`src/rtl/bot_update_intr_pkg.sv`:
```
// Shared definitions for the Rojobot update-interrupt block: FSM encoding,
// register-window offsets, status bit positions and the default base address.
// Latency: n/a (definitions only). Backpressure: n/a.
package bot_io_pkg;

  typedef enum logic [1:0] {
    ST_IDLE = 2'd0,
    ST_PEND = 2'd1,
    ST_ACK  = 2'd2
  } state_t;

  localparam logic [7:0] BASE_ADDR_DEF = 8'h0A;
  localparam int         NUM_SNAP      = 6;

  // Offsets from the base address of the CPU register window.
  localparam logic [7:0] OFF_LOCX    = 8'd0;
  localparam logic [7:0] OFF_LOCY    = 8'd1;
  localparam logic [7:0] OFF_BOTINFO = 8'd2;
  localparam logic [7:0] OFF_SENSORS = 8'd3;
  localparam logic [7:0] OFF_LMDIST  = 8'd4;
  localparam logic [7:0] OFF_RMDIST  = 8'd5;
  localparam logic [7:0] OFF_COUNT   = 8'd6;
  localparam logic [7:0] OFF_STATUS  = 8'd7;
  localparam logic [7:0] OFF_MAX_LO  = 8'd8;
  localparam logic [7:0] OFF_MAX_HI  = 8'd9;

  // Status register bit positions.
  localparam int STAT_INT = 0;
  localparam int STAT_ACK = 1;
  localparam int STAT_SAT = 2;

endpackage

```
`src/rtl/bot_update_intr_if.sv`:
```
// Signal bundle between the Rojobot/CPU environment and bot_update_intr.
// master = environment side (drives flag, live registers, CPU bus);
// slave  = bot_update_intr (drives IO_INT_ACK, interrupt, in_port).
interface bot_update_intr_if;
  logic       IO_BotUpdt_Sync;
  logic       IO_INT_ACK;
  logic [7:0] LocX;
  logic [7:0] LocY;
  logic [7:0] BotInfo;
  logic [7:0] Sensors;
  logic [7:0] LMDist;
  logic [7:0] RMDist;
  logic       interrupt;
  logic       interrupt_ack;
  logic [7:0] port_id;
  logic       read_strobe;
  logic       write_strobe;
  logic [7:0] out_port;
  logic [7:0] in_port;

  modport master (
    output IO_BotUpdt_Sync, LocX, LocY, BotInfo, Sensors, LMDist, RMDist,
    output interrupt_ack, port_id, read_strobe, write_strobe, out_port,
    input  IO_INT_ACK, interrupt, in_port
  );

  modport slave (
    input  IO_BotUpdt_Sync, LocX, LocY, BotInfo, Sensors, LMDist, RMDist,
    input  interrupt_ack, port_id, read_strobe, write_strobe, out_port,
    output IO_INT_ACK, interrupt, in_port
  );
endinterface

```
`src/rtl/bot_update_intr_sat_counter.sv`:
```
// Up-counter that sticks at all-ones; synchronous clear has priority over enable.
// Latency: count visible one cycle after enable. Backpressure: none.
// Ports: clk, rst (sync, active-high), clr, en -> cnt[W-1:0], sat (cnt is all-ones).
module sat_counter #(
  parameter int W = 16
) (
  input  logic         clk,
  input  logic         rst,
  input  logic         clr,
  input  logic         en,
  output logic [W-1:0] cnt,
  output logic         sat
);

  assign sat = &cnt;

  always_ff @(posedge clk) begin
    if (rst) begin
      cnt <= '0;
    end else if (clr) begin
      cnt <= '0;
    end else if (en && !sat) begin
      cnt <= cnt + W'(1);
    end
  end

endmodule

```
`src/rtl/bot_update_intr.sv`:
```
// Captures a coherent Rojobot register snapshot on the update flag, raises the
// PicoBlaze interrupt, returns IO_INT_ACK on interrupt_ack, and serves snapshot,
// update count, status and max interrupt latency on the CPU read bus.
// Latency: interrupt/snapshot 1 cycle after flag; in_port 1 cycle after port_id.
// Backpressure: none; flag is held by the synchronizer until IO_INT_ACK clears it.
// Ports: clk50, reset (sync, active-high), bus (bot_update_intr_if.slave).
module bot_update_intr
  import bot_io_pkg::*;
#(
  parameter int         LAT_W     = 16,
  parameter logic [7:0] BASE_ADDR = BASE_ADDR_DEF
) (
  input logic              clk50,
  input logic              reset,
  bot_update_intr_if.slave bus
);

  state_t           state;
  state_t           state_nxt;
  logic [7:0]       snap [NUM_SNAP];
  logic [7:0]       upd_cnt;
  logic [LAT_W-1:0] max_lat;
  logic [LAT_W-1:0] cur_lat;
  logic             cur_sat;
  logic             capture;
  logic             ack_take;
  logic             clr_stats;
  logic [7:0]       off;
  logic [15:0]      max_ext;
  logic [7:0]       rd_dat;
  logic             unused_ok;

  // Capture only from IDLE, so a flag still high after the ack is not recounted.
  assign capture   = (state == ST_IDLE) && bus.IO_BotUpdt_Sync;
  assign ack_take  = (state == ST_PEND) && bus.interrupt_ack;
  assign clr_stats = bus.write_strobe && (bus.port_id == (BASE_ADDR + OFF_STATUS));

  // Read data is purely address driven; write data and read strobe carry no meaning here.
  assign unused_ok = ^{bus.out_port, bus.read_strobe, cur_sat};

  // ---------------- FSM ----------------
  always_ff @(posedge clk50) begin
    if (reset) begin
      state <= ST_IDLE;
    end else begin
      state <= state_nxt;
    end
  end

  always_comb begin
    state_nxt = state;
    case (state)
      ST_IDLE: if (bus.IO_BotUpdt_Sync)  state_nxt = ST_PEND;
      ST_PEND: if (bus.interrupt_ack)    state_nxt = ST_ACK;
      ST_ACK:  if (!bus.IO_BotUpdt_Sync) state_nxt = ST_IDLE;
      default:                           state_nxt = ST_IDLE;
    endcase
  end

  always_comb begin
    bus.interrupt  = (state == ST_PEND);
    bus.IO_INT_ACK = (state == ST_ACK);
  end

  // ---------------- snapshot ----------------
  always_ff @(posedge clk50) begin
    if (reset) begin
      for (int i = 0; i < NUM_SNAP; i++) snap[i] <= '0;
    end else if (capture) begin
      snap[0] <= bus.LocX;
      snap[1] <= bus.LocY;
      snap[2] <= bus.BotInfo;
      snap[3] <= bus.Sensors;
      snap[4] <= bus.LMDist;
      snap[5] <= bus.RMDist;
    end
  end

  // ---------------- latency / statistics ----------------
  // Cleared on capture, so an ack in the first PEND cycle sees 0.
  sat_counter #(.W(LAT_W)) u_cur_lat (
    .clk (clk50),
    .rst (reset),
    .clr (capture),
    .en  (state == ST_PEND),
    .cnt (cur_lat),
    .sat (cur_sat)
  );

  // CPU clear takes priority over a coinciding ack.
  always_ff @(posedge clk50) begin
    if (reset) begin
      upd_cnt <= '0;
      max_lat <= '0;
    end else if (clr_stats) begin
      upd_cnt <= '0;
      max_lat <= '0;
    end else if (ack_take) begin
      upd_cnt <= upd_cnt + 8'd1;
      if (cur_lat > max_lat) max_lat <= cur_lat;
    end
  end

  // ---------------- read window ----------------
  assign off     = bus.port_id - BASE_ADDR;  // wraps, so addresses below BASE fall outside
  assign max_ext = 16'(max_lat);

  always_comb begin
    rd_dat = 8'h00;
    case (off)
      OFF_LOCX:    rd_dat = snap[0];
      OFF_LOCY:    rd_dat = snap[1];
      OFF_BOTINFO: rd_dat = snap[2];
      OFF_SENSORS: rd_dat = snap[3];
      OFF_LMDIST:  rd_dat = snap[4];
      OFF_RMDIST:  rd_dat = snap[5];
      OFF_COUNT:   rd_dat = upd_cnt;
      OFF_STATUS: begin
        rd_dat[STAT_INT] = bus.interrupt;
        rd_dat[STAT_ACK] = (state == ST_ACK);
        rd_dat[STAT_SAT] = &max_lat;
      end
      OFF_MAX_LO:  rd_dat = max_ext[7:0];
      OFF_MAX_HI:  rd_dat = max_ext[15:8];
      default:     rd_dat = 8'h00;
    endcase
  end

  always_ff @(posedge clk50) begin
    if (reset) begin
      bus.in_port <= 8'h00;
    end else begin
      bus.in_port <= rd_dat;
    end
  end

endmodule

```
`src/flat_wrapper.sv`:
```
// flat-port wrapper written by rule: the top's interface ports become plain ports
module bot_update_intr_flat import bot_io_pkg::*;
#(
  parameter int         LAT_W     = 16,
  parameter logic [7:0] BASE_ADDR = BASE_ADDR_DEF
)
  (clk50, reset, bus_IO_BotUpdt_Sync, bus_LocX, bus_LocY, bus_BotInfo, bus_Sensors, bus_LMDist, bus_RMDist, bus_interrupt_ack, bus_port_id, bus_read_strobe, bus_write_strobe, bus_out_port, bus_IO_INT_ACK, bus_interrupt, bus_in_port);
  bot_update_intr_if bus_i ();
  input logic clk50;
  input logic reset;
  input wire logic [$bits(bus_i.IO_BotUpdt_Sync)-1:0] bus_IO_BotUpdt_Sync;
  input wire logic [$bits(bus_i.LocX)-1:0] bus_LocX;
  input wire logic [$bits(bus_i.LocY)-1:0] bus_LocY;
  input wire logic [$bits(bus_i.BotInfo)-1:0] bus_BotInfo;
  input wire logic [$bits(bus_i.Sensors)-1:0] bus_Sensors;
  input wire logic [$bits(bus_i.LMDist)-1:0] bus_LMDist;
  input wire logic [$bits(bus_i.RMDist)-1:0] bus_RMDist;
  input wire logic [$bits(bus_i.interrupt_ack)-1:0] bus_interrupt_ack;
  input wire logic [$bits(bus_i.port_id)-1:0] bus_port_id;
  input wire logic [$bits(bus_i.read_strobe)-1:0] bus_read_strobe;
  input wire logic [$bits(bus_i.write_strobe)-1:0] bus_write_strobe;
  input wire logic [$bits(bus_i.out_port)-1:0] bus_out_port;
  output wire logic [$bits(bus_i.IO_INT_ACK)-1:0] bus_IO_INT_ACK;
  output wire logic [$bits(bus_i.interrupt)-1:0] bus_interrupt;
  output wire logic [$bits(bus_i.in_port)-1:0] bus_in_port;
  assign bus_i.IO_BotUpdt_Sync = bus_IO_BotUpdt_Sync;
  assign bus_i.LocX = bus_LocX;
  assign bus_i.LocY = bus_LocY;
  assign bus_i.BotInfo = bus_BotInfo;
  assign bus_i.Sensors = bus_Sensors;
  assign bus_i.LMDist = bus_LMDist;
  assign bus_i.RMDist = bus_RMDist;
  assign bus_i.interrupt_ack = bus_interrupt_ack;
  assign bus_i.port_id = bus_port_id;
  assign bus_i.read_strobe = bus_read_strobe;
  assign bus_i.write_strobe = bus_write_strobe;
  assign bus_i.out_port = bus_out_port;
  assign bus_IO_INT_ACK = bus_i.IO_INT_ACK;
  assign bus_interrupt = bus_i.interrupt;
  assign bus_in_port = bus_i.in_port;
  bot_update_intr #(.LAT_W(LAT_W), .BASE_ADDR(BASE_ADDR)) u_core (.clk50(clk50), .reset(reset), .bus(bus_i));
endmodule
```
`config.mk`:
```
export PLATFORM = asap7
export DESIGN_NAME = bot_update_intr_flat
export DESIGN_NICKNAME = d
export VERILOG_FILES = /design/src/rtl/bot_update_intr_pkg.sv /design/src/rtl/bot_update_intr_if.sv /design/src/rtl/bot_update_intr_sat_counter.sv /design/src/rtl/bot_update_intr.sv /design/src/flat_wrapper.sv
export SDC_FILE = /design/constraint.sdc
export NUM_CORES = 1
export LEC_CHECK = 0
export BUFFER_PORTS_ARGS = -buffer_cell BUFx2_ASAP7_75t_R
export CORE_MARGIN = 1.2
export CORE_UTILIZATION = 55
export CORNER = BC
export DETAILED_ROUTE_END_ITERATION = 16
export GPL_TIMING_DRIVEN = 1
export PLACE_DENSITY_LB_ADDON = 0.05
export SYNTH_ARGS = -nofsm -noshare
export SYNTH_HDL_FRONTEND = slang
export SYNTH_SLANG_ARGS = --single-unit
```
`constraint.sdc`:
```
# times in ps, capacitances in fF
create_clock -name clk50 -period 445 [get_ports clk50]
set_input_delay 22.25 -clock clk50 [delete_from_list [all_inputs] [get_ports clk50]]
set_output_delay 22.25 -clock clk50 [all_outputs]
set_load 5 [all_outputs]
```
* Word level (Yosys, flattened, before mapping)
Memories as Yosys holds them, arrays and structs flattened. Index checks and enable logic that the tools add are counted.
Word-level totals: bits of input ports 70, output and inout port bits 10, flip-flop bits (word level) 50, memories kept 1, RAM bits 48, logic and storage cells 61
Memories:
- u_core.snap | depth 6, width 8, read ports 6, clocked after Yosys merged registers in 0, write ports 6, RTL line bot_update_intr.sv:20 | logic [7:0] snap [NUM_SNAP];
Operators by class: add/sub/neg operators 3, order comparisons 1, bitwise operators 6, equal/unequal tests 15, muxes and demuxes 17, reductions and logical operators 13
Operators with widths (count):
- two-way mux 8 bit | 6
- case mux 5 bit (9 select lines) | 1
- equality test 8 x 3 -> 1 bit, second input constant | 4
- AND reduction 16 bit | 2
- case mux 3 bit (10 select lines) | 1
- adder 16 x 1 -> 16 bit, second input constant | 1
- equality test 8 x 2 -> 1 bit, second input constant | 2
- equality test 8 x 4 -> 1 bit, second input constant | 2
- > comparator 16 bit | 1
- adder 8 x 1 -> 8 bit, second input constant | 1
- equality test 8 x 1 -> 1 bit, second input constant | 1
- equality test 8 x 5 -> 1 bit, second input constant | 1
- logical NOT 8 bit | 1
- subtractor 8 x 4 -> 8 bit, second input constant | 1
- two-way mux 2 bit | 3
- != test 2 bit, second input constant | 3
- OR 1 bit | 6
- case mux 2 bit (3 select lines) | 1
- two-way mux 1 bit | 5
- logical AND 1 bit | 4
- OR reduction 2 bit | 2
- AND reduction 3 bit | 1
- equality test 2 x 1 -> 1 bit, second input constant | 1
- equality test 2 bit, second input constant | 1
- other kinds (3) | 3

* Depth between registers and ports, before layout
Gate-level depths: netlist of the first run.
depth after elaboration 6, mapped depth 10, gate-level depth less buffers 8

* Modules after synthesis
Synthesis of the first run repeated with hierarchy kept, for this count alone.
Second synthesis, totals: cell total of the unflattened synthesis 547, area, all modules 73.921 µm²
By module, submodules not included:
- bot_update_intr | sequential area each 23.911 µm², times used 1, area each 61.119 µm², cells each 447
- sat_counter | sequential area each 4.666 µm², times used 1, area each 12.801 µm², cells each 100

* Least setup slack after synthesis of the first run
Ideal clock, no wire load.
path type register to register, start register u_core.u_cur_lat.cnt[2], end register u_core.u_cur_lat.cnt[13], arrival time 248.1 ps, data required time 430.1 ps, clock period less this slack 263.0 ps, slack 182.0 ps, stages on the path, launching flop included 9, buffers on the path 1, library setup time 14.9 ps, cells stage by stage DFFHQNx1 -> OR4x1 -> OR5x1 -> BUFx3 -> OR5x1 -> OR3x2 -> NOR2x2 -> XNOR2x1 -> AND2x4
On the way: longest elaborated chain between the ends 3, elaborated cells on any way between the ends 4, classes of those cells add/sub (1); reduce/logical (3)
RTL lines:
- start: declaration | RTL line bot_update_intr_sat_counter.sv:11 | output logic [W-1:0] cnt,
- start signal: assignment | RTL line bot_update_intr_sat_counter.sv:23 | cnt <= cnt + W'(1);
- branches (longest 3 deep; another with adder 16 x 1 -> 16 bit)
Parallel ways; which one is timed is not known. A chain may end at the register's enable or synchronous reset.

* Worst setup path in the final report of the first run
start register u_core.u_cur_lat.cnt[15], end register u_core.max_lat[2], in the netlist u_core.max_ext[2]
On the way: longest elaborated chain between the ends 2
RTL lines:
- > comparator 16 bit | RTL line bot_update_intr.sv:100 | if (cur_lat > max_lat) max_lat <= cur_lat;
- AND reduction 2 bit (no line)
- end signal: assignment | RTL line bot_update_intr.sv:100
- end: declaration | RTL line bot_update_intr.sv:22 | logic [LAT_W-1:0] max_lat;
No other way between the ends.

==> metrics.log, run 1 <==
INFO  metric syn2layout_area_growth = 20.9%
INFO  metric layout_commonest_cell = BUFx2_ASAP7_75t_R
INFO  metric die_x = 13.8 µm
INFO  metric drc_errors = 0
INFO  metric hold_viol = 0
INFO  metric worst-path-stages = 7
INFO  metric worst-setup-path-type = flop to flop
INFO  metric crit_path_top_delay_cell = NOR2x1_ASAP7_75t_R
INFO  metric critPathTopFamily = simple AND/OR/NAND/NOR gates
INFO  metric grt_first_pass_wirelength = 2.50 mm
INFO  metric slowest_delay = 75 ps
INFO  metric synth_cell_type_count = 35
INFO  metric dieArea = 190 µm²
INFO  metric gpl.final_weighted_congestion = 0.584
INFO  metric portion_of_total_power_attributed_to_sequential_cells = 48.4%
INFO  metric num_rows = 41
INFO  metric floorplan.die.height = 13.8 µm
INFO  metric postRouteAntennaNets = 0
INFO  metric power.switching = 0.000202 W
INFO  metric buffer_ports.inserted = 70
INFO  metric period_share = 70.8%
INFO  metric cts.sinks = 98
INFO  metric totalNegativeSetupSlack = 0 ps
INFO  metric drtIter0Drc = 76
INFO  metric power.share.clock = 33.9%
INFO  metric critical_path_required = 490 ps
INFO  metric nets = 747
INFO  metric cp_launch_type = flop
INFO  metric tritoncts.num_buffers = 9
INFO  metric power.ir.vdd_worst = 0.00775 V
INFO  metric post-cts-setup-buffer-count = 0
INFO  metric cp_data_arrival_time = 360 ps
INFO  metric synth_sequential_area_ratio = 40.1%
INFO  metric wl_per_cell = 2.02 µm
INFO  metric final_layout_size_suffix_gt1_share = 45.0%
INFO  metric async_reset_ff_share = 0%
INFO  metric endpoint_kind = flop
INFO  metric leakage_power = 51.7 nW
INFO  metric switching_share = 26.1%
INFO  metric worstHoldPathCells = 4
INFO  metric dp_cells = 646
INFO  metric outcome = finished clean
INFO  metric htree_levels = 3
INFO  metric number_of_failing_setup_endpoints_in_the_final_timing_report = 0
INFO  metric min_path_type = input port to flop
INFO  metric power.internal = 0.000571 W
INFO  metric avgSynthCellArea = 0.135 µm²
INFO  metric tritoncts = done
INFO  metric combPwrFrac = 17.7%
INFO  metric detailedRoute.firstPassIterationCount = 4
INFO  metric power.density = 8970 mW/mm²
INFO  metric num-fill-cells = 629
INFO  metric overflow = 0
INFO  metric drt_wl_total = 1.54 mm
INFO  metric insertion_delay = 51 ps
INFO  metric max-slew-margin-rel = 57.6%
INFO  metric area_inside_the_core_boundary = 125 µm²
INFO  metric final_period_minus_worst_setup_slack = 315 ps
INFO  metric timing.critical_path.buf_inv = 0
INFO  metric place.detailed.hpwl = 1.05 mm
INFO  metric grt_max_degree = 50
INFO  metric postSynthCellCount = 526
INFO  metric max_clock_freq = 3170 MHz
INFO  metric io_pins = 80
INFO  metric m4_length = 118 µm
INFO  metric m3_wirelength = 755 µm
INFO  metric wl_m2 = 610 µm
INFO  metric finalMaxSlewViolations = 0
INFO  metric ys_seq_elements = 98
INFO  metric layout.cells.most_common_list = BUFx2_ASAP7_75t_R, DFFHQNx1_ASAP7_75t_R, INVx1_ASAP7_75t_R, AO22x1_ASAP7_75t_R, OA211x2_ASAP7_75t_R
INFO  metric cts_root_buffer = BUFx4_ASAP7_75t_R
INFO  metric maximum_number_of_buffers_from_clock_root_to_sink = 2
INFO  metric setup_repair_after_global_routing_missed_its_margin = no
INFO  metric synth_area = 71.2 µm²
INFO  metric finalPower = 0.000773 W
INFO  metric ys_warn_count = 1
INFO  metric global_route.usage.total = 10.1%
INFO  metric first_global_vias = 5083
INFO  metric post_layout_nonfiller_instances = 764
INFO  metric detail_route.vias_per_cell = 7.14
INFO  metric antenna-diode-count = 0
INFO  metric detailroute.via_count = 5454
INFO  metric max-cap-violations = 0
INFO  metric ys_dominant_reg_cell = DFFHQNx1_ASAP7_75t_R
INFO  metric worst_r2r_path_depth = 7
INFO  metric crit_path_cell_trace = XNOR2x2 > AND4x1 > NAND2x1 > AND3x1 > AO221x1 > NOR2x1 > AOI211x1
INFO  metric worst-slew-pin-transition = 136 ps
INFO  metric finalClockSkew = 4.26 ps
INFO  metric clock_transition_at_the_register_clock_pins_on_the_worst_setup_and_hold_paths_after_cts = 23 ps
INFO  metric synth_fp_nets = 596
INFO  metric timing.critical_path.fanout_max = 17
INFO  metric initial_utilization = 57.0%
[cell type report]
cell class | count | area (µm²) | area share, %
well taps | 82 | 2.39 | 2.78
clock buffers | 13 | 2.26 | 2.62
flip-flops and latches | 98 | 28.6 | 33.2
repair buffers | 173 | 12.6 | 14.7
clock inverters | 3 | 0.248 | 0.288
multi-input cells | 308 | 36.2 | 42.1
inverters | 87 | 3.81 | 4.42
[synthesized netlist by cell type, types with 2 or more instances]
cell / n / area, µm²
AO221x1_ASAP7_75t_R: 3 / 0.437
AND2x2_ASAP7_75t_R: 15 / 1.31
OA33x2_ASAP7_75t_R: 7 / 1.02
MAJx2_ASAP7_75t_R: 3 / 0.394
NOR2x1_ASAP7_75t_R: 14 / 1.22
OR2x2_ASAP7_75t_R: 10 / 0.875
BUFx3_ASAP7_75t_R: 9 / 0.787
INVx1_ASAP7_75t_R: 87 / 3.81
OR3x1_ASAP7_75t_R: 20 / 1.75
AOI21x1_ASAP7_75t_R: 12 / 1.40
XNOR2x2_ASAP7_75t_R: 19 / 3.05
OA222x2_ASAP7_75t_R: 2 / 0.350
AND3x1_ASAP7_75t_R: 15 / 1.31
DFFHQNx1_ASAP7_75t_R: 98 / 28.6
OA22x2_ASAP7_75t_R: 14 / 2.04
OR4x1_ASAP7_75t_R: 11 / 1.12
AO21x1_ASAP7_75t_R: 6 / 0.525
AND4x1_ASAP7_75t_R: 3 / 0.306
OR5x1_ASAP7_75t_R: 10 / 1.17
OA21x2_ASAP7_75t_R: 19 / 1.94
AOI211x1_ASAP7_75t_R: 16 / 2.80
BUFx2_ASAP7_75t_R: 23 / 1.68
NAND2x1_ASAP7_75t_R: 20 / 1.75
OA211x2_ASAP7_75t_R: 21 / 2.45
XOR2x2_ASAP7_75t_R: 4 / 0.642
AO22x1_ASAP7_75t_R: 51 / 6.69
OAI21x1_ASAP7_75t_R: 6 / 0.700
[cell families after synthesis]
family,count (synthesis),share of synthesized area [%]
compound gates,158,28.8
xor+xnor,24,5.42
fa+ha+maj,3,0.553
buf+inv,120,9.01
flops,98,40.1
simple gates,123,16.1
[path summary, 6_finish.rpt]
| kind | slack, ps | endpoint | start |
|---|---|---|---|
| min reg2reg | 46 | u_core.max_ext[5]$_SDFFE_PP0P_ | u_core.u_cur_lat.cnt[5]$_SDFFE_PP0P_ |
| max reg2reg | 130 | u_core.max_ext[2]$_SDFFE_PP0P_ | u_core.u_cur_lat.cnt[15]$_SDFFE_PP0P_ |
| max | 130 | u_core.max_ext[2]$_SDFFE_PP0P_ | u_core.u_cur_lat.cnt[15]$_SDFFE_PP0P_ |
| min | 4 | u_core.snap[5][5]$_SDFFCE_PN0P_ | bus_RMDist[5] |
[metal layers]
layer	share of wire, %	global-route usage [%]	vias up
M1	-	-	2155
M2	40	22.8	2941
M3	49	20.2	306
M4	7.6	2.95	52
M5	3.9	3.11	0
M6	0	0	0
M7	0	0	-
[stage by stage]
stage / hold slack, ps / utilization [%] / cell area (µm²) / setup slack (ps)
CTS: 2.99 / 69.0 / 86.2 / 132
floorplan: 24.9 / - / 71.2 / 182
global route: 0.980 / 69.0 / 86.2 / 117
global placement: 36.4 / 61.0 / 76.2 / 134
detailed placement: 36.6 / 61.0 / 76.2 / 134
finish: 4.12 / 69.0 / 86.2 / 130
[registers in the layout, indices dropped and copies added, names as in the netlist]
signal and count:
u_core.bus.in_port 8, u_core.state 2, u_core.u_cur_lat.cnt 16, u_core.upd_cnt 8, u_core.snap 48, u_core.max_ext 16
[tightest hold or removal path, cell delays in order]
cell,delay (ps)
BUFx2_ASAP7_75t_R,10
BUFx2_ASAP7_75t_R,12
BUFx2_ASAP7_75t_R,12
AO22x1_ASAP7_75t_R,13
[timing repair]
item,CTS,global route
hold buffers,102,0
gates resized for setup,0,0
endpoints found under the hold margin,50,0
[power groups by stage]
stage	sequential, W	combinational, W	clock (W)
3_5_place_dp	0.000387	0.000116	0
6_report	0.000374	0.000137	0.000262
2_1_floorplan	0.000384	0.000101	0
4_1_cts	0.000374	0.000136	0.000264
5_1_grt	0.000375	0.000143	0.000274
3_3_place_gp	0.000387	0.000116	0
No activity file was read; power rests on OpenSTA's default activity.
==> inputs of run 2 (changes only) <==
--- a/config.mk
+++ b/config.mk
@@ -5,6 +5,7 @@
 export SDC_FILE = /design/constraint.sdc
 export NUM_CORES = 1
 export LEC_CHECK = 0
+export ABC_AREA = 1
 export BUFFER_PORTS_ARGS = -buffer_cell BUFx2_ASAP7_75t_R
 export CORE_MARGIN = 1.2
 export CORE_UTILIZATION = 55
==> constraint.sdc (replaced) <==
# times in ps, capacitances in fF
create_clock -name clk50 -period 320 [get_ports clk50]
set_input_delay 16 -clock clk50 [delete_from_list [all_inputs] [get_ports clk50]]
set_output_delay 16 -clock clk50 [all_outputs]
set_load 5 [all_outputs]
==> run 2 against run 1 <==
Compared with the run above: combinational power increased to 4.6 times the previous value; first-iteration DRC count up 97%; sequential share of layout area fell by 5.3 points; critical path type unchanged; global-route usage up 0.11 points; hold slack better by 2.0 ps; largest cell class unchanged; maximum frequency grew 16%; sequential power grew 69%; clock power is 26% higher; sequential cell count unchanged.
==> metrics.log, run 2 <==
INFO  metric htree_levels = 3 (unchanged)
INFO  metric overflow = 0 (unchanged)
INFO  metric floorplan.die.height = 14.7 µm (+6.9%)
INFO  metric largest_reg_flops = 48 (unchanged)
INFO  metric grt_first_pass_wirelength = 2.82 mm (+13%)
INFO  metric layout.cells.most_common_list = BUFx2_ASAP7_75t_R, INVx1_ASAP7_75t_R, DFFHQNx1_ASAP7_75t_R, NOR2x1_ASAP7_75t_R, AO22x1_ASAP7_75t_R
INFO  metric drc_errors = 0 (unchanged)
INFO  metric postRouteAntennaNets = 0 (unchanged)
INFO  metric synth_top_cell_by_area = DFFHQNx1_ASAP7_75t_R
INFO  metric tritoncts = done
INFO  metric timing.critical_path.fanout_max = 13 (-4)
INFO  metric wl_m2 = 651 µm (+6.7%)
INFO  metric netlist_top_cells_count = INVx1_ASAP7_75t_R, DFFHQNx1_ASAP7_75t_R, NOR2x1_ASAP7_75t_R, AO22x1_ASAP7_75t_R, AND2x2_ASAP7_75t_R
INFO  metric tritoncts.num_buffers = 9 (unchanged)
INFO  metric synth_cell_type_count = 37 (+5.7%)
INFO  metric synth_top_area_share = 34.2% (-5.9 points)
INFO  metric drt_wl_total = 1.75 mm (+13%)
INFO  metric detail_route.vias_per_cell = 6.39 (-10%)
INFO  metric worst-setup-path-type = flop to flop
INFO  metric synth_area = 83.6 µm² (+17%)
INFO  metric cts_root_buffer = BUFx4_ASAP7_75t_R
INFO  metric power.density = 15500 mW/mm² (+73%)
INFO  metric postLayoutCellArea = 103 µm² (+19%)
INFO  metric m3_wirelength = 916 µm (+21%)
INFO  metric leakage_power = 61.9 nW (+20%)
INFO  metric detailedRoute.firstPassIterationCount = 4 (unchanged)
INFO  metric detailroute.via_count = 6234 (+14%)
INFO  metric postSynthCellCount = 672 (+28%)
INFO  metric worst-slew-pin-transition = 116 ps (-19.9 ps)
INFO  metric initial_utilization = 56.1% (-0.88 points)
INFO  metric final_layout_size_suffix_gt1_share = 37.7% (-7.3 points)
INFO  metric io_pins = 80 (unchanged)
INFO  metric antenna-diode-count = 0 (unchanged)
INFO  metric outcome = finished clean
INFO  metric place.detailed.hpwl = 1.24 mm (+18%)
INFO  metric cts.sinks = 98 (unchanged)
INFO  metric cp_launch_type = flop
INFO  metric dieArea = 217 µm² (+14%)
INFO  metric number_of_failing_setup_endpoints_in_the_final_timing_report = 0 (unchanged)
INFO  metric global_route.usage.total = 10.2% (+0.11 points)
INFO  metric hold_viol = 0 (unchanged)
INFO  metric num_rows = 45 (+9.8%)
INFO  metric cp_data_arrival_time = 309 ps (-52 ps)
INFO  metric grt_max_degree = 52 (+4.0%)
INFO  metric wl_per_cell = 1.79 µm (-11%)
INFO  metric cts_repair_resize_count = 0 (unchanged)
INFO  metric area_inside_the_core_boundary = 149 µm² (+19%)
INFO  metric yosys.cell_count.top_type = INVx1_ASAP7_75t_R
INFO  metric netlist_top_cells_area = DFFHQNx1_ASAP7_75t_R, NOR2x1_ASAP7_75t_R, AO22x1_ASAP7_75t_R
INFO  metric ys_warn_count = 1 (unchanged)
INFO  metric num-fill-cells = 774 (+23%)
INFO  metric ys_seq_elements = 98 (unchanged)
INFO  metric insertion_delay = 50 ps (about the same)
INFO  metric finalClockSkew = 3.85 ps (-0.415 ps)
INFO  metric endpoint_kind = flop
INFO  metric m4_length = 117 µm (-0.85%)
INFO  metric layout_commonest_cell = BUFx2_ASAP7_75t_R
INFO  metric maximum_number_of_buffers_from_clock_root_to_sink = 2 (unchanged)
INFO  metric drtIter0Drc = 150 (+97%)
INFO  metric clock_transition_at_the_register_clock_pins_on_the_worst_setup_and_hold_paths_after_cts = 22 ps (about the same)
INFO  metric min_path_type = input port to flop
INFO  metric synth_sequential_area_ratio = 34.2% (-5.9 points)
INFO  metric ys_dominant_reg_cell = DFFHQNx1_ASAP7_75t_R
INFO  metric final_period_minus_worst_setup_slack = 270 ps (-44.6 ps)
INFO  metric synth_fp_nets = 742 (+24%)
INFO  metric avgSynthCellArea = 0.124 µm² (-8.1%)
INFO  metric max-slew-margin-rel = 63.8% (+6.2 points)
INFO  metric period_share = 84.5% (+14 points)
INFO  metric totalNegativeSetupSlack = 0 ps (unchanged)
INFO  metric registers.top_by_ff_count = u_core.snap
INFO  metric nets = 951 (+27%)
INFO  metric die_x = 14.7 µm (+6.9%)
INFO  metric power.ir.vdd_worst = 0.00446 V (-42%)
INFO  metric max_clock_freq = 3700 MHz (+16%)
INFO  metric max-cap-violations = 0 (unchanged)
INFO  metric postPlaceCellArea = 89.6 µm² (+18%)
INFO  metric critical_path_required = 358 ps (-132 ps)
INFO  metric syn2layout_area_growth = 22.8%
INFO  metric first_global_vias = 6290 (+24%)
INFO  metric async_reset_ff_share = 0% (unchanged)
INFO  metric finalMaxSlewViolations = 0 (unchanged)
INFO  metric gpl.final_weighted_congestion = 0.560 (-4.1%)
INFO  metric setup_repair_after_global_routing_missed_its_margin = no
INFO  metric buffer_ports.inserted = 70 (unchanged)
==> run 2: cell families (layout without fill, tap and decap cells) <==
family	count (synthesis)	count (layout)	synth area share (%)
simple gates	241	241	28.5
compound gates	162	162	24.1
buf+inv	148	361	8.95
flops	98	98	34.2
xor+xnor	21	21	4.03
fa+ha+maj	2	2	0.314
==> run 2: worst max-delay path: stages, from the launching register on <==
cell	delay (ps)
DFFHQNx1_ASAP7_75t_R	62
NOR2x2_ASAP7_75t_R	15
AND2x4_ASAP7_75t_R	19
NAND2x2_ASAP7_75t_R	12
NOR2x2_ASAP7_75t_R	20
NAND2x2_ASAP7_75t_R	16
NOR2x2_ASAP7_75t_R	15
AOI21x1_ASAP7_75t_R	45
XOR2x2_ASAP7_75t_R	38
NOR2x1_ASAP7_75t_R	7
==> run 2: cell type report <==
| class | instances | area, µm² | area share (%) |
|---|---|---|---|
| Multi-Input combinational cell | 426 | 47.6 | 46.3 |
| Tap cell | 90 | 2.62 | 2.56 |
| Clock buffer | 14 | 2.06 | 2.00 |
| Inverter | 123 | 5.42 | 5.28 |
| Clock inverter | 1 | 0.117 | 0.114 |
| Sequential cell | 98 | 28.6 | 27.8 |
| Timing Repair Buffer | 223 | 16.3 | 15.9 |
==> run 2: routing by layer <==
metal / global-route usage, % / part of all wire [%]
M2: 20.5 / 37
M3: 23.0 / 52
M4: 1.90 / 6.7
M5: 3.51 / 3.5
M6: 0 / 0
M7: 0 / 0
==> run 2: timing repair <==
action,4_1_cts,5_1_grt
setup buffers,0,0
endpoints found under the hold margin,55,0
hold buffers,149,0
==> run 2: power by group <==
| group | switching (W) | leakage, nW | internal, W |
|---|---|---|---|
| combinational | 0.000320 | 44.0 | 0.000314 |
| clock | 0.000161 | 1.87 | 0.000169 |
| sequential | 0.0000793 | 16.0 | 0.000553 |
==> run 2: stage by stage <==
stage	cells	worst slack, ps	util (%)	total power (W)	hold slack, ps
after CTS	975	53.2	68.9	0.00160	2.80
after floorplan	672	102	-	0.00118	18.6
after global placement	811	62.0	60.2	0.00123	30.2
after detailed placement	811	57.5	60.2	0.00124	30.3
after global routing	975	43.2	68.9	0.00164	3.89
final	975	49.5	68.9	0.00160	6.15
==> run 2: worst paths after layout <==
kind,cells past startpoint,to,startpoint,slack [ps]
hold / removal,4,u_core.state[0]$_SDFFE_PP0P_,bus_interrupt_ack,6
setup reg to reg,9,u_core.u_cur_lat.cnt[0]$_SDFFE_PP0P_,u_core.u_cur_lat.cnt[1]$_SDFFE_PP0P_,50
hold reg to reg,2,u_core.upd_cnt[5]$_SDFFE_PP0P_,u_core.upd_cnt[5]$_SDFFE_PP0P_,47
setup / recovery,9,u_core.u_cur_lat.cnt[0]$_SDFFE_PP0P_,u_core.u_cur_lat.cnt[1]$_SDFFE_PP0P_,50
==> inputs of run 3 (changes only) <==
==> constraint.sdc (replaced) <==
# times in ps, capacitances in fF
create_clock -name clk50 -period 280 [get_ports clk50]
set_input_delay 14 -clock clk50 [delete_from_list [all_inputs] [get_ports clk50]]
set_output_delay 14 -clock clk50 [all_outputs]
set_load 5 [all_outputs]
==> run 3 against run 2 <==
Compared with the run above: count of clock-buffer cells in the layout decreased by 3; setup slack worse by 14 ps; sequential cell count unchanged; maximum frequency up 11%; critical path depth grew 1; first-iteration DRC count fell by 13%; power increased by 9.5%; cell count up 0.82%; critical path type unchanged.
==> metrics.log, run 3 (synthesis gave the netlist of run 2 again) <==
INFO  metric finalMaxSlewViolations = 0 (unchanged)
INFO  metric m3_wirelength = 951 µm (+3.8%)
INFO  metric antenna-diode-count = 0 (unchanged)
INFO  metric power.density = 17000 mW/mm² (+9.3%)
INFO  metric clock_transition_at_the_register_clock_pins_on_the_worst_setup_and_hold_paths_after_cts = 24 ps (about the same)
INFO  metric cts_repair_resize_count = 0 (unchanged)
INFO  metric buffer_ports.inserted = 70 (unchanged)
INFO  metric grt_max_degree = 52 (unchanged)
INFO  metric global_route.usage.total = 10.2% (+0.025 points)
INFO  metric cp_data_arrival_time = 282 ps (-27 ps)
INFO  metric slowest_delay = 60 ps (-2 ps)
INFO  metric overflow = 0 (unchanged)
INFO  metric cp_launch_type = flop
INFO  metric holdBufCountCts = 150 (+0.67%)
INFO  metric number_of_failing_setup_endpoints_in_the_final_timing_report = 0 (unchanged)
INFO  metric io_pins = 80 (unchanged)
INFO  metric nets = 958 (+0.74%)
INFO  metric endpoint_kind = flop
INFO  metric setup_repair_after_global_routing_missed_its_margin = no
INFO  metric wl_per_cell = 1.80 µm (+0.49%)
INFO  metric crit_path_cell_trace = NOR2x2 > AND2x4 > NAND2x2 > NOR2x2 > NAND2x2 > NOR2x2 > AOI21x1 > BUFx3 > NAND2x1 > AOI21x1
INFO  metric dieArea = 217 µm² (unchanged)
INFO  metric critical_path.reg2reg.endpoint = u_core.u_cur_lat.cnt[5]$_SDFFE_PP0P_
INFO  metric max-slew-margin-rel = 67.1% (+3.3 points)
INFO  metric largest_reg_flops = 48 (unchanged)
INFO  metric floorplan.die.height = 14.7 µm (unchanged)
INFO  metric gpl.final_weighted_congestion = 0.562 (+0.36%)
INFO  metric crit_path_top_delay_cell = DFFHQNx1_ASAP7_75t_R
INFO  metric insertion_delay = 51 ps (about the same)
INFO  metric timing.critical_path.to = u_core.u_cur_lat.cnt[5]$_SDFFE_PP0P_
INFO  metric timing.critical_path.buf_inv = 1 (+1)
INFO  metric reg2reg_from = u_core.u_cur_lat.cnt[0]$_SDFFE_PP0P_
INFO  metric cts.sinks = 98 (unchanged)
INFO  metric min_path_type = input port to flop
INFO  metric leakage_power = 62.0 nW (+0.16%)
INFO  metric period_share = 87.2% (+2.6 points)
INFO  metric syn2layout_area_growth = 23.0%
INFO  metric postPlaceCellArea = 90.2 µm² (+0.59%)
INFO  metric first_global_vias = 6221 (-1.1%)
INFO  metric detailroute.via_count = 6316 (+1.3%)
INFO  metric detail_route.vias_per_cell = 6.43 (+0.49%)
INFO  metric reg2reg_setup_slack = 36 ps (-14 ps)
INFO  metric worst-slew-pin-transition = 105 ps (-10.6 ps)
INFO  metric finalClockSkew = 4.10 ps (+0.249 ps)
INFO  metric postLayoutCellArea = 103 µm² (+0.19%)
INFO  metric post-cts-setup-buffer-count = 0 (unchanged)
INFO  metric place.detailed.hpwl = 1.25 mm (+1.0%)
INFO  metric drt_wl_total = 1.77 mm (+1.3%)
INFO  metric final_layout_size_suffix_gt1_share = 38.3% (+0.56 points)
INFO  metric power.ir.vdd_worst = 0.00543 V (+22%)
INFO  metric tritoncts = done
INFO  metric crit_path_start = u_core.u_cur_lat.cnt[0]$_SDFFE_PP0P_
INFO  metric final_period_minus_worst_setup_slack = 244 ps (-26.4 ps)
INFO  metric worst-setup-path-type = flop to flop
INFO  metric critical_path_required = 318 ps (-40 ps)
INFO  metric layout.cells.most_common_list = BUFx2_ASAP7_75t_R, INVx1_ASAP7_75t_R, DFFHQNx1_ASAP7_75t_R, NOR2x1_ASAP7_75t_R, AO22x1_ASAP7_75t_R
INFO  metric outcome = finished clean
INFO  metric area_inside_the_core_boundary = 149 µm² (unchanged)
INFO  metric max-cap-violations = 0 (unchanged)
INFO  metric layout_commonest_cell = BUFx2_ASAP7_75t_R
INFO  metric tritoncts.num_buffers = 9 (unchanged)
INFO  metric maximum_number_of_buffers_from_clock_root_to_sink = 2 (unchanged)
INFO  metric wl_m2 = 641 µm (-1.5%)
INFO  metric timing.critical_path.fanout_max = 11 (-2)
INFO  metric htree_levels = 3 (unchanged)
INFO  metric critPathTopFamily = simple AND/OR/NAND/NOR gates
INFO  metric m4_length = 122 µm (+4.3%)
INFO  metric hold_viol = 0 (unchanged)
INFO  metric max_clock_freq = 4100 MHz (+11%)
INFO  metric die_x = 14.7 µm (unchanged)
INFO  metric drtIter0Drc = 130 (-13%)
INFO  metric worst_r2r_path_depth = 10 (+1)
INFO  metric cts_root_buffer = BUFx4_ASAP7_75t_R
INFO  metric initial_utilization = 56.1% (unchanged)
INFO  metric critical-path-top-cell-by-count = NOR2x2_ASAP7_75t_R
INFO  metric num_rows = 45 (unchanged)
INFO  metric postRouteAntennaNets = 0 (unchanged)
INFO  metric drc_errors = 0 (unchanged)
INFO  metric registers.top_by_ff_count = u_core.snap
INFO  metric grt_first_pass_wirelength = 2.84 mm (+0.43%)
INFO  metric totalNegativeSetupSlack = 0 ps (unchanged)
INFO  metric worst-path-stages = 10 (+1)
INFO  metric detailedRoute.firstPassIterationCount = 6 (+2)
==> run 3: changes by cell type in the layout (fill, tap and decap cells not counted), moves of 2 or more <==
cell / before / now
BUFx3_ASAP7_75t_R: 4 / 10
INVx3_ASAP7_75t_R: 0 / 3
BUFx12_ASAP7_75t_R: 2 / 0
BUFx2_ASAP7_75t_R: 219 / 221
==> run 3: worst min-delay path by stage <==
stage / to / from / cells after the start
finish: u_core.state[0]$_SDFFE_PP0P_ / bus_interrupt_ack / 4
floorplan: u_core.snap[0][0]$_SDFFCE_PN0P_ / bus_LocX[0] / 1
detailed placement: u_core.snap[2][4]$_SDFFCE_PN0P_ / bus_BotInfo[4] / 2
CTS: u_core.state[0]$_SDFFE_PP0P_ / bus_interrupt_ack / 4
global route: u_core.state[0]$_SDFFE_PP0P_ / bus_interrupt_ack / 4
global placement: u_core.snap[1][4]$_SDFFCE_PN0P_ / bus_LocY[4] / 2
==> run 3: layout make-up <==
cell class | count | area [µm²]
Timing Repair Buffer | 230 | 16.9
Inverter | 123 | 5.42
Sequential cell | 98 | 28.6
Clock inverter | 5 | 0.656
Clock buffer | 11 | 1.11
Fill cell | 751 | 46.1
Tap cell | 90 | 2.62
Multi-Input combinational cell | 426 | 47.6
==> run 3: worst min-delay path: stages <==
cell and delay (ps):
BUFx2_ASAP7_75t_R 10, BUFx2_ASAP7_75t_R 16, NOR2x1_ASAP7_75t_R 9, AO21x1_ASAP7_75t_R 14
==> run 3: routing by layer <==
layer | share of wire [%] | global-route usage [%] | vias to the layer above
M1 | - | - | 2616
M2 | 36 | 20.7 | 3374
M3 | 54 | 23.4 | 275
M4 | 6.9 | 1.73 | 51
M5 | 3.1 | 3.16 | 0
M6 | 0 | 0 | 0
M7 | 0 | 0 | -
==> run 3: power breakdown <==
| part | total [W] | leakage (nW) | internal, W | switching (W) |
|---|---|---|---|---|
| Combinational | 0.000731 | 44.8 | 0.000362 | 0.000368 |
| Sequential | 0.000717 | 16.0 | 0.000632 | 0.0000852 |
| Clock | 0.000299 | 1.15 | 0.000103 | 0.000196 |
==> run 3: through the flow <==
stage	hold WS, ps	std cells	worst slack, ps	utilization (%)	total power (W)
2_1_floorplan	16.6	672	61.9	-	0.00134
3_3_place_gp	28.2	817	42.7	60.5	0.00141
3_5_place_dp	28.3	817	39.1	60.5	0.00142
4_1_cts	0.297	983	36.1	69.1	0.00175
5_1_grt	0.383	983	26.9	69.1	0.00180
6_report	2.04	983	36.0	69.1	0.00175
